### src/rtl/uart_transmitter.sv
// uart_transmitter: 8-bit UART transmitter with a valid/ready byte interface.
//
// Frame: start bit (0), 8 data bits LSB first, optional parity bit, stop bit (1).
// Each bit is held for CLKS_PER_BIT clock cycles. A byte offered in the final
// stop-bit cycle is accepted there, so back-to-back frames have no idle gap.
//
// Build option: define UART_TX_PARITY_EN to insert a parity bit before the stop
// bit (even parity when PARITY_ODD = 0, odd when 1). Without the macro there is
// no parity state or logic and PARITY_ODD has no effect.
//
// Parameters:
//   CLKS_PER_BIT  clk cycles per bit period (1..65535)
//   PARITY_ODD    parity sense, 0 even / 1 odd (parity builds only)
// Ports:
//   clk         clock, all state changes on the rising edge
//   rst         asynchronous active-low reset
//   data_in     byte to send, latched when data_valid && ready at a rising edge
//   data_valid  producer offers data_in
//   ready       combinational; high in idle and in the last stop-bit cycle
//   tx          registered serial line, idles high
//   bsy         high while a frame is on the line
//   tx_done     one-cycle pulse in the cycle after each frame's last stop-bit cycle

module uart_transmitter #(
    parameter int unsigned CLKS_PER_BIT = 1,
    parameter int unsigned PARITY_ODD   = 0
) (
    input  logic       clk,
    input  logic       rst,
    input  logic [7:0] data_in,
    input  logic       data_valid,
    output logic       ready,
    output logic       tx,
    output logic       bsy,
    output logic       tx_done
);

    if (CLKS_PER_BIT == 0 || CLKS_PER_BIT > 65535 || PARITY_ODD > 1) begin : g_param_check
        $error("uart_transmitter: parameter out of range");
    end

    localparam logic [15:0] LastCnt = 16'(CLKS_PER_BIT - 1);

`ifdef UART_TX_PARITY_EN
    typedef enum logic [2:0] {StIdle, StStart, StData, StParity, StStop} state_e;
`else
    typedef enum logic [2:0] {StIdle, StStart, StData, StStop} state_e;
`endif

    state_e      state_q, state_d;
    logic [15:0] cnt_q, cnt_d;
    logic [2:0]  idx_q, idx_d;
    logic [7:0]  shift_q, shift_d;
    logic        tx_q, tx_d;
    logic        done_q, done_d;
    logic        bit_end;
    logic        accept;
`ifdef UART_TX_PARITY_EN
    logic        parity_q, parity_d;
`endif

    always_ff @(posedge clk or negedge rst) begin
        if (!rst) begin
            state_q  <= StIdle;
            cnt_q    <= 16'd0;
            idx_q    <= 3'd0;
            shift_q  <= 8'd0;
            tx_q     <= 1'b1;
            done_q   <= 1'b0;
`ifdef UART_TX_PARITY_EN
            parity_q <= 1'b0;
`endif
        end else begin
            state_q  <= state_d;
            cnt_q    <= cnt_d;
            idx_q    <= idx_d;
            shift_q  <= shift_d;
            tx_q     <= tx_d;
            done_q   <= done_d;
`ifdef UART_TX_PARITY_EN
            parity_q <= parity_d;
`endif
        end
    end

    always_comb begin
        state_d  = state_q;
        cnt_d    = cnt_q;
        idx_d    = idx_q;
        shift_d  = shift_q;
        tx_d     = tx_q;
        done_d   = 1'b0;
`ifdef UART_TX_PARITY_EN
        parity_d = parity_q;
`endif

        bit_end = (cnt_q == LastCnt);
        ready   = (state_q == StIdle) || ((state_q == StStop) && bit_end);
        accept  = data_valid && ready;

        // Baud counter runs only while a frame is on the line and wraps at each bit end.
        if (state_q != StIdle) begin
            cnt_d = bit_end ? 16'd0 : cnt_q + 16'd1;
        end

        // tx is registered, so the value for the next bit is loaded on the edge
        // that leaves the current bit.
        unique case (state_q)
            StIdle: begin
                tx_d = 1'b1;
            end
            StStart: begin
                if (bit_end) begin
                    state_d = StData;
                    tx_d    = shift_q[0];
                end
            end
            StData: begin
                if (bit_end) begin
                    if (idx_q == 3'd7) begin
                        idx_d = 3'd0;
`ifdef UART_TX_PARITY_EN
                        state_d = StParity;
                        tx_d    = parity_q;
`else
                        state_d = StStop;
                        tx_d    = 1'b1;
`endif
                    end else begin
                        idx_d   = idx_q + 3'd1;
                        shift_d = {1'b0, shift_q[7:1]};
                        tx_d    = shift_q[1];
                    end
                end
            end
`ifdef UART_TX_PARITY_EN
            StParity: begin
                if (bit_end) begin
                    state_d = StStop;
                    tx_d    = 1'b1;
                end
            end
`endif
            StStop: begin
                if (bit_end) begin
                    done_d  = 1'b1;
                    state_d = StIdle;
                    tx_d    = 1'b1;
                end
            end
            default: begin
                state_d = StIdle;
                tx_d    = 1'b1;
            end
        endcase

        // Acceptance overrides the idle/stop handling above and starts a new frame.
        if (accept) begin
            state_d  = StStart;
            shift_d  = data_in;
            tx_d     = 1'b0;
            cnt_d    = 16'd0;
            idx_d    = 3'd0;
`ifdef UART_TX_PARITY_EN
            parity_d = (^data_in) ^ (PARITY_ODD != 0);
`endif
        end
    end

    assign tx      = tx_q;
    assign tx_done = done_q;
    assign bsy     = (state_q != StIdle);

endmodule
### config.mk
export PLATFORM = ihp-sg13g2
export DESIGN_NAME = uart_transmitter
export DESIGN_NICKNAME = d
export VERILOG_FILES = /design/src/rtl/uart_transmitter.sv
export SDC_FILE = /design/constraint.sdc
export NUM_CORES = 1
export LEC_CHECK = 0
export ABC_AREA = 1
export BUFFER_PORTS_ARGS = -buffer_cell sg13g2_buf_2
export CAP_MARGIN = 25
export CORE_ASPECT_RATIO = 0.75
export CORE_MARGIN = 20
export CORE_UTILIZATION = 45
export CTS_BUF_LIST = sg13g2_buf_8 sg13g2_buf_16
export CTS_CLUSTER_DIAMETER = 80
export DETAILED_ROUTE_END_ITERATION = 12
export GPL_TIMING_DRIVEN = 1
export HOLD_SLACK_MARGIN = 0.05
export PLACE_DENSITY = 0.76
export SYNTH_ARGS = -nofsm -noshare
export SYNTH_HDL_FRONTEND = slang
export SYNTH_SLANG_ARGS = --single-unit
### constraint.sdc
create_clock -name clk -period 1.1 [get_ports clk]
set_clock_uncertainty 0.2 [all_clocks]
set_input_delay 0.22 -clock clk [delete_from_list [all_inputs] [get_ports clk]]
set_output_delay 0.22 -clock clk [all_outputs]
set_load 0.05 [all_outputs]
=== After elaboration in Yosys (flattened, before gate mapping) ===
Cells that the tools add are included.

* Flip-flop bits (word level): 32
* Bits of input ports: 11
* Output and inout port bits: 4
* Logic and storage cells: 56

* Add/sub/neg operators: 2
* Equal/unequal tests: 10
* Mux-type cells: 25
* Reductions and logical operators: 13

{| class="wikitable"
|+ Operators by type and width
! operator !! number
|-
| 16-bit two-way mux || 3
|-
| 8-bit two-way mux || 4
|-
| 3-bit two-way mux || 9
|-
| 16-bit by 1-bit adder with 16-bit output, second input constant || 1
|-
| 16-bit zero test || 1
|-
| 3-bit != test, second input constant || 4
|-
| 3-bit one-hot mux with 4 select lines || 1
|-
| 1-bit two-way mux || 7
|-
| 3-bit by 2-bit equality test with 1-bit output, second input constant || 2
|-
| 3-bit AND reduction || 2
|-
| 2-bit nonzero test || 3
|-
| 5-bit AND reduction || 1
|-
| 2-bit != test, second input constant || 2
|-
| 3-bit by 1-bit adder with 3-bit output, second input constant || 1
|-
| 3-bit by 1-bit equality test with 1-bit output, second input constant || 1
|-
| 3-bit equality test, second input constant || 1
|-
| 3-bit zero test || 1
|-
| 1-bit one-hot mux with 3 select lines || 1
|-
| 3-bit nonzero test || 1
|-
| 1-bit logical AND || 2
|-
| 2-bit AND reduction || 1
|-
| 1-bit logical OR || 1
|}

=== Longest topological paths before layout ===
Gate-level depths: netlist (run 1).

* Depth in word-level cells: 6
* Depth in mapped cells: 10
* Depth with buffers taken out: 10

=== Least setup slack after synthesis (run 1) ===
Ideal clock, no wire load.

* Path kind: register -> register
* From: register cnt_q[0]
* To: register shift_q[0]
* Library setup time: 0.123 ns
* Data arrival time: 1.012 ns
* Required time: 0.777 ns
* Path slack: -0.235 ns
* Stages on the path, launching flop included: 10
* Buffers on the path: 1
* Period minus slack after synthesis: 1.335 ns
* Path through: dfrbpq_1 nor2_2 nand3_1 nor2_2 nand3b_1 nand2_2 nand2_2 buf_8 nor2_2 a21oi_2

* Word-level cells in the longest chain between the ends: 6
* Elaborated cells between the ends (all ways): 9
* Those cells by class: 1 x eq/ne; 1 x mux; 7 x reduce/logical

{| class="wikitable"
|+ RTL lines
! what !! line !! source
|-
| start: declaration || 51 || <nowiki>logic [15:0] cnt_q, cnt_d;</nowiki>
|-
| start signal: assignment || 75 || <nowiki>cnt_q <= cnt_d;</nowiki>
|-
| 16-bit zero test * || 97 || <nowiki>bit_end = (cnt_q == LastCnt);</nowiki>
|-
| 1-bit logical AND * || 98 || <nowiki>ready = (state_q == StIdle) || ((state_q == StStop) && bit_end);</nowiki>
|-
| 1-bit logical OR * || 98 ||
|-
| via ready || 32 || <nowiki>output logic ready,</nowiki>
|-
| 1-bit logical AND * || 99 || <nowiki>accept = data_valid && ready;</nowiki>
|-
| 2-bit != test (no source line) / 2-bit nonzero test (equally long branches) || - ||
|-
| 3-bit AND reduction (no source line) || - ||
|-
| end signal: assignment || 77 || <nowiki>shift_q <= shift_d;</nowiki>
|-
| end: declaration || 53 || <nowiki>logic [7:0] shift_q, shift_d;</nowiki>
|}

The timed path passes the listed nets; every way through them passes the cells marked *.
A chain may end at the register's enable or synchronous reset.

=== Worst setup path after layout (run 1) ===
* From: register cnt_q[1]
* To: register shift_q[0]

* Word-level cells in the longest chain between the ends: 6
* Elaborated cells between the ends (all ways): 9
* Those cells by class: 1 x eq/ne; 1 x mux; 7 x reduce/logical

{| class="wikitable"
|+ RTL lines
! what !! line
|-
| 16-bit zero test * || 97
|-
| 1-bit logical AND || 98
|-
| 1-bit logical OR || 98
|-
| 1-bit logical AND || 99
|-
| 2-bit != test (no source line) / 2-bit nonzero test (equally long branches) || -
|-
| 3-bit AND reduction (no source line) || -
|}

Every way passes the cells marked *; elsewhere a longest branch is shown, timed or not.

==> results.ini, run 1 <==
[worst_setup_path]
arrival_ns=1.28
crit_path_max_fanout=7
crit_required_ns=0.95
critPathLaunchType=flip-flop
end_kind=flip-flop
crit_type=flip-flop to flip-flop

[timing]
drv_fanout=0
timing.final.crit_share_pct=130
timing.final.ws_setup_ns=-0.332
holdWs_ns=0.0980
max_slew_margin_pct=92.9
setup_viol=32
fin_setup_tns_ns=-9.12
fin_crit_ns=1.43
worst-slew-pin-transition_ns=0.177
drv_slew=0
hold_viol=0
rsz0062_at_grt=true
max_freq_mhz=698

[detailed_routing]
ant_nets=0
first_iter_violations=80
wire_per_inst_um=22.2
wl_metal2_mm=3.95
drc=0
routed.top_layer=Metal4
wirelength_mm=7.38
routed-via-count=1797
viasPerCell=5.40
first_pass_iters=4
wl_metal3_mm=2.87
wl_metal4_um=560

[cts]
htree_levels=3
root_buffer=buf_8
clk_latency_ns=0.17
cts.sinks=31
clk_path_buf_depth=2
clkTransAtPathRegs_ns=0.03
cts_buffers=9
cts_tree=built

[die]
taps=0
core_mm2=0.00643
die_x_um=135
die_area_mm2=0.0150
fp.dieH_um=111
start_util_pct=47.3
core.rowCount=18
num_io_pins=15

[power]
power_density_mw_per_mm2=633
p_leak_nw=149
ir_drop_v=0.00546

[place]
gp_congestion=0.486
hpwl_mm=4.50
numPortBuffers=14

[logic_synthesis]
yosysUniqueCellTypes=25
ys_ff_latch=31
syn_avg_cell_area_um2=15.3
netlist_instances=199
synth_fp_nets=210
yosysWarnings=1
syn-cell-area_mm2=0.00304
synth_seq_area_share_pct=49.9

[flow_run]
maxCapViolations=0

[grt]
overflow=0
antenna_found_initial=0
track_usage_pct=6.82
grt_max_degree=9
grt_pass1_vias=1835
grt_pass1_wl_mm=11.1

[cells_and_area]
num-nets-final=339
synthToLayoutAreaGrowth_pct=56.5
nFillCells=290
antennaDiodeCount=0
final_cell_mix=buf_1 (71), nor2_2 (27), buf_2 (27), inv_1 (25), dfrbpq_1 (22)
final_common_cell=buf_1
drive_gt1_share_pct=45.3

[worst_hold_path]
hp-class=flip-flop to flip-flop

[run_status]
outcome=finished, violations left
violations=negative setup slack

-- logic make-up after synthesis --
group | Yosys count | share of synthesized area, %
flip-flops | 31 | 49.9
buffers and inverters | 33 | 8.23
AO/OA/AOI/OAI | 31 | 10.8
AND/OR/NAND/NOR | 101 | 29.6
XOR/XNOR | 3 | 1.43
-- synth_stat cells --
library cell | n | area share (%)
a21oi_1 | 14 | 4.2
a21oi_2 | 8 | 3.8
a22oi_1 | 2 | 0.71
and3_1 | 2 | 0.83
buf_2 | 1 | 0.30
buf_4 | 1 | 0.48
buf_8 | 2 | 1.6
dfrbpq_1 | 31 | 50
inv_1 | 21 | 3.8
inv_2 | 6 | 1.4
inv_4 | 2 | 0.72
nand2_1 | 24 | 5.7
nand2_2 | 5 | 1.8
nand3_1 | 12 | 3.6
nand3b_1 | 1 | 0.42
nand4_1 | 3 | 1.1
nor2_1 | 21 | 5.0
nor2_2 | 17 | 6.1
nor2b_1 | 7 | 2.1
nor2b_2 | 1 | 0.42
nor3_1 | 7 | 2.1
nor3_2 | 1 | 0.54
o21ai_1 | 7 | 2.1
xnor2_1 | 2 | 0.95
xor2_1 | 1 | 0.48
-- layer usage --
metal	vias to the layer above	track usage, %
Metal1	927	-
Metal2	797	17.3
Metal3	73	10.3
Metal4	0	0.632
Metal5	-	0
-- power by group --
part / switching, mW / internal, mW
logic: 0.172 / 0.215
registers: 0.0589 / 1.60
clock network: 0.349 / 0.618
total: 0.579 / 2.43
-- stage by stage --
step	util, %	instance area (µm²)	cells	setup slack [ns]	total power, mW
after detailed placement	57.7	3710	280	-0.237	1.95
after CTS	69.9	4500	321	-0.314	3.01
after global routing	74.0	4760	333	-0.426	3.12
after floorplan	-	3060	199	-0.229	1.80
after global placement	57.7	3710	280	-0.199	1.93
final	74.0	4760	333	-0.332	3.01
-- area by class of cell --
class | count | area, µm² | share of cell area, %
timing repair buffer | 122 | 1300 | 27.2
inverter | 29 | 192 | 4.04
clock inverter | 7 | 38.1 | 0.800
clock buffer | 9 | 212 | 4.46
multi-input combinational | 135 | 1490 | 31.2
sequential | 31 | 1530 | 32.2
-- flip-flops by register name, summed over array words and instances, names as in the netlist --
signal / flops
tx_done: 1
cnt_q: 16
idx_q: 3
shift_q: 8
tx: 1
state_q: 2
-- worst max-delay path: stages (launching register included) --
cell	delay (ns)
dfrbpq_2	0.18
nor2_2	0.08
nand3_1	0.14
nor2_2	0.09
buf_2	0.10
buf_1	0.07
nand3_1	0.10
buf_2	0.11
buf_8	0.09
nor2b_2	0.05
a21oi_2	0.04
a21oi_2	0.06
-- repair_timing --
| item | 4_1_cts | 5_1_grt |
|---|---|---|
| pin swaps | 9 | 14 |
| hold buffers | 8 | 0 |
| setup buffers | 17 | 14 |
| hold endpoints to repair | 8 | 0 |
| endpoints found under the setup margin | 33 | 33 |
| gates resized for setup | 51 | 34 |
-- path summary, 6_finish.rpt --
check / start / depth (start not counted) / slack, ns / endpoint
max: cnt_q[1]$_DFFE_PN0P_ / 11 / -0.33 / shift_q[0]$_DFFE_PN0P_
min: shift_q[7]$_DFFE_PN0P_ / 2 / 0.1 / shift_q[7]$_DFFE_PN0P_
max reg2reg: cnt_q[1]$_DFFE_PN0P_ / 11 / -0.33 / shift_q[0]$_DFFE_PN0P_
min reg2reg: shift_q[7]$_DFFE_PN0P_ / 2 / 0.1 / shift_q[7]$_DFFE_PN0P_
max in group asynchronous: rst / 2 / 0.39 / cnt_q[3]$_DFFE_PN0P_
min in group asynchronous: rst / 1 / 0.11 / shift_q[2]$_DFFE_PN0P_
No activity file was read; power rests on OpenSTA's default activity.
==> run 2: changes to the inputs <==
- ABC_AREA: 1 -> default
- CORE_UTILIZATION: 45 -> 43
- PLACE_DENSITY: 0.76 -> 0.69
==> results.ini, run 2 <==
[run_status]
outcome=finished, violations left  ; unchanged
violations=negative setup slack  ; unchanged

[cells_and_area]
antennaDiodeCount=0  ; unchanged
top_register=cnt_q  ; unchanged
largest_reg_flops=16  ; unchanged
final_common_cell=buf_1  ; unchanged
final_cell_mix=buf_1 (48), buf_2 (28), nor2_1 (24), buf_8 (21), o21ai_1 (20)  ; was buf_1 (71), nor2_2 (27), buf_2 (27), inv_1 (25), dfrbpq_1 (22)
num-nets-final=306  ; was 339
top_regs=cnt_q: 16 flops, shift_q: 8 flops, idx_q: 3 flops  ; unchanged
drive_gt1_share_pct=34.3  ; was 45.3%
synthToLayoutAreaGrowth_pct=46.3  ; was 56.5%
fin_util_pct=68.1  ; was 74.0%

[power]
p_leak_nw=170  ; was 149 nW
seq_power_share_pct=42.0  ; was 55.1%
power_density_mw_per_mm2=1150  ; was 633 mW/mm²
p_int_mw=3.69  ; was 2.43 mW
switching_share_pct=28.7  ; was 19.2%
ir_drop_v=0.00820  ; was 0.00546 V
combPwrFrac_pct=39.6  ; was 12.8%
clock_power_share_pct=18.5  ; was 32.1%
p_sw_mw=1.48  ; was 579 µW
power_mw=5.18  ; was 3.01 mW

[timing]
drv_fanout=0  ; unchanged
worst-slew-pin-transition_ns=0.288  ; was 0.177 ns
timing.final.crit_share_pct=144  ; was 130%
timing.final.ws_setup_ns=-0.486  ; was -0.332 ns
setup_viol=33  ; was 32
fin_crit_ns=1.59  ; was 1.43 ns
hold_viol=0  ; unchanged
rsz0062_at_grt=true  ; unchanged
drv_slew=0  ; unchanged
holdWs_ns=0.0619  ; was 0.0980 ns
max_slew_margin_pct=88.5  ; was 92.9%
max_freq_mhz=630  ; was 698 MHz

[die]
fp.dieH_um=113  ; was 111 µm
die_area_mm2=0.0156  ; was 0.0150 mm²
start_util_pct=46.5  ; was 47.3%
core.rowCount=18  ; unchanged
core_mm2=0.00660  ; was 0.00643 mm²
num_io_pins=15  ; unchanged
taps=0  ; unchanged
die_x_um=138  ; was 135 µm

[logic_synthesis]
synth_compound_area_share_pct=9.63  ; was 10.8%
muxShareOfSynthArea_pct=0  ; unchanged
yosys.area.top_type=dfrbpq_1  ; unchanged
synth_seq_area_share_pct=49.5  ; was 49.9%
synth.most_common_cell=nor2_1  ; was dfrbpq_1
synth_commonest_cells=nor2_1 (37), dfrbpq_1 (31), o21ai_1 (20), nand2_1 (12)  ; was dfrbpq_1 (31), nand2_1 (24), inv_1 (21), nor2_1 (21), nor2_2 (17)
yosysWarnings=1  ; unchanged
synthFlopType=dfrbpq_1  ; unchanged
syn_avg_cell_area_um2=16.1  ; was 15.3 µm²
synth.area.top_cells=dfrbpq_1 (49%), nor2_1 (8.7%), o21ai_1 (5.9%), xor2_1 (3.8%), nand4_1 (3.5%)  ; was dfrbpq_1 (50%), nor2_2 (6.1%), nand2_1 (5.7%), nor2_1 (5.0%), a21oi_1 (4.2%)
yosys.area_share.simple_pct=31.1  ; was 29.6%
synth_top_area_share_pct=49.5  ; was 49.9%
ys_ff_latch=31  ; unchanged
synth_xor_area_share_pct=5.67  ; was 1.43%
synth_comb_area_leader=simple AND/OR/NAND/NOR gates  ; unchanged
synth_fp_nets=202  ; was 210
netlist_instances=191  ; was 199
syn-cell-area_mm2=0.00307  ; was 0.00304 mm²
yosysUniqueCellTypes=27  ; was 25

[worst_setup_path]
path_cells=nor4_2 > nand4_1 > buf_2 > nor2_2 > and2_1 > nand2b_1 > buf_8  ; was nor2_2 > nand3_1 > nor2_2 > buf_2 > buf_1 > nand3_1 > buf_2 > buf_8 > nor2b_2 > a21oi_2 > a21oi_2
startpoint=cnt_q[11]$_DFFE_PN0P_  ; was cnt_q[1]$_DFFE_PN0P_
arrival_ns=1.17  ; was 1.28 ns
critPathLaunchType=flip-flop  ; unchanged
max_stage_delay_ns=0.19  ; was 0.18 ns
end_kind=primary output  ; was flip-flop
crit_required_ns=0.68  ; was 0.95 ns
crit_path_max_fanout=2  ; was 7
reg2reg_setup_slack_ns=-0.48  ; was -0.33 ns
crit_type=flip-flop to primary output  ; was flip-flop to flip-flop
r2r-end=cnt_q[6]$_DFFE_PN0P_  ; was shift_q[0]$_DFFE_PN0P_
crit_path_end=ready  ; was shift_q[0]$_DFFE_PN0P_
r2r_cells=9  ; was 11
reg2reg_from=cnt_q[11]$_DFFE_PN0P_  ; was cnt_q[1]$_DFFE_PN0P_
critical-path-slowest-cell=dfrbpq_2  ; unchanged

[flow_run]
maxCapViolations=0  ; unchanged

[detailed_routing]
wire_per_inst_um=22.0  ; was 22.2 µm
first_iter_violations=155  ; was 80
first_pass_iters=4  ; unchanged
wirelength_mm=6.59  ; was 7.38 mm
drc=0  ; unchanged
routed-via-count=1791  ; was 1797
ant_nets=0  ; unchanged
viasPerCell=5.97  ; was 5.40

[place]
numPortBuffers=14  ; unchanged
gp_congestion=0.494  ; was 0.486
hpwl_mm=4.45  ; was 4.50 mm

[grt]
grt_pass1_vias=1743  ; was 1835
grt_max_degree=9  ; unchanged
use_metal2_pct=15.9  ; was 17.3%
metal4_usage_pct=0  ; was 0.632%
overflow=0  ; unchanged
use_metal3_pct=9.12  ; was 10.3%
antenna_found_initial=0  ; unchanged
grt_pass1_wl_mm=10.4  ; was 11.1 mm
busiest_layer=Metal2  ; unchanged
track_usage_pct=5.99  ; was 6.82%

[cts]
root_buffer=buf_8  ; unchanged
clk_latency_ns=0.17  ; about the same
cts.sinks=31  ; unchanged
cts_tree=built  ; unchanged
clkTransAtPathRegs_ns=0.03  ; about the same
clk_path_buf_depth=2  ; unchanged
htree_levels=3  ; unchanged
cts_buffers=9  ; unchanged

[worst_hold_path]
hp-class=primary input to async pin  ; was flip-flop to flip-flop

-- run 2: layout make-up --
type	instances	area, µm²
flip-flops and latches	31	1540
fillers	301	2100
clock buffers	9	212
repair buffers	101	1120
inverters	5	39.9
multi-input cells	147	1540
clock inverters	7	38.1
-- run 2: kinds of logic after synthesis --
group	after synthesis
AO/OA/AOI/OAI	32
XOR/XNOR	12
buffers and inverters	13
flip-flops	31
AND/OR/NAND/NOR	103
-- run 2: what timing repair did --
| item | in CTS | in global routing |
|---|---|---|
| endpoints found under the hold margin | 8 | 0 |
| resized for setup | 39 | 19 |
| hold buffers | 8 | 0 |
| endpoints found under the setup margin | 32 | 33 |
| setup buffers | 13 | 10 |
| pin swaps | 14 | 13 |
-- run 2: how the worst min path moves through the flow --
| stage | startpoint | end | slack, ns | depth (start not counted) |
|---|---|---|---|---|
| floorplan | shift_q[7]$_DFFE_PN0P_ | shift_q[7]$_DFFE_PN0P_ | 0.07 | 2 |
| global route | rst | cnt_q[11]$_DFFE_PN0P_ | 0.06 | 1 |
| finish | rst | cnt_q[11]$_DFFE_PN0P_ | 0.06 | 1 |
| detailed placement | shift_q[7]$_DFFE_PN0P_ | shift_q[7]$_DFFE_PN0P_ | 0.09 | 2 |
| global placement | shift_q[7]$_DFFE_PN0P_ | shift_q[7]$_DFFE_PN0P_ | 0.08 | 2 |
| CTS | rst | cnt_q[11]$_DFFE_PN0P_ | 0.06 | 1 |
-- run 2: worst max-delay path: cells and delay by family (launching register included) --
family	cells	cell delay [ns]
simple gates	5	0.59
flops	1	0.19
buf+inv	2	0.22
-- run 2: power by group through the flow --
| stage | logic, mW | registers [mW] | clock network (mW) |
|---|---|---|---|
| after floorplan | 0.984 | 2.17 | 0 |
| after global placement | 1.40 | 2.15 | 0 |
| after detailed placement | 1.46 | 2.16 | 0 |
| after CTS | 1.83 | 2.17 | 0.976 |
| after global routing | 2.21 | 2.19 | 1.03 |
| final | 2.05 | 2.17 | 0.956 |
-- run 2: layer usage --
metal	part of all wire, %	routed length, µm
Metal2	53	3480
Metal3	42	2740
Metal5	0	0
Metal4	5.7	374
-- run 2: per-stage QoR --
stage          setup WS [ns]  setup TNS (ns)  std cells  cell area (µm²)
6_report              -0.486          -11.26        300             4490
3_5_place_dp          -0.368           -8.13        259             3660
5_1_grt               -0.572          -13.26        300             4490
4_1_cts               -0.442           -8.24        294             4340
3_3_place_gp          -0.326           -7.03        259             3660
2_1_floorplan         -0.237           -3.19        191             3160
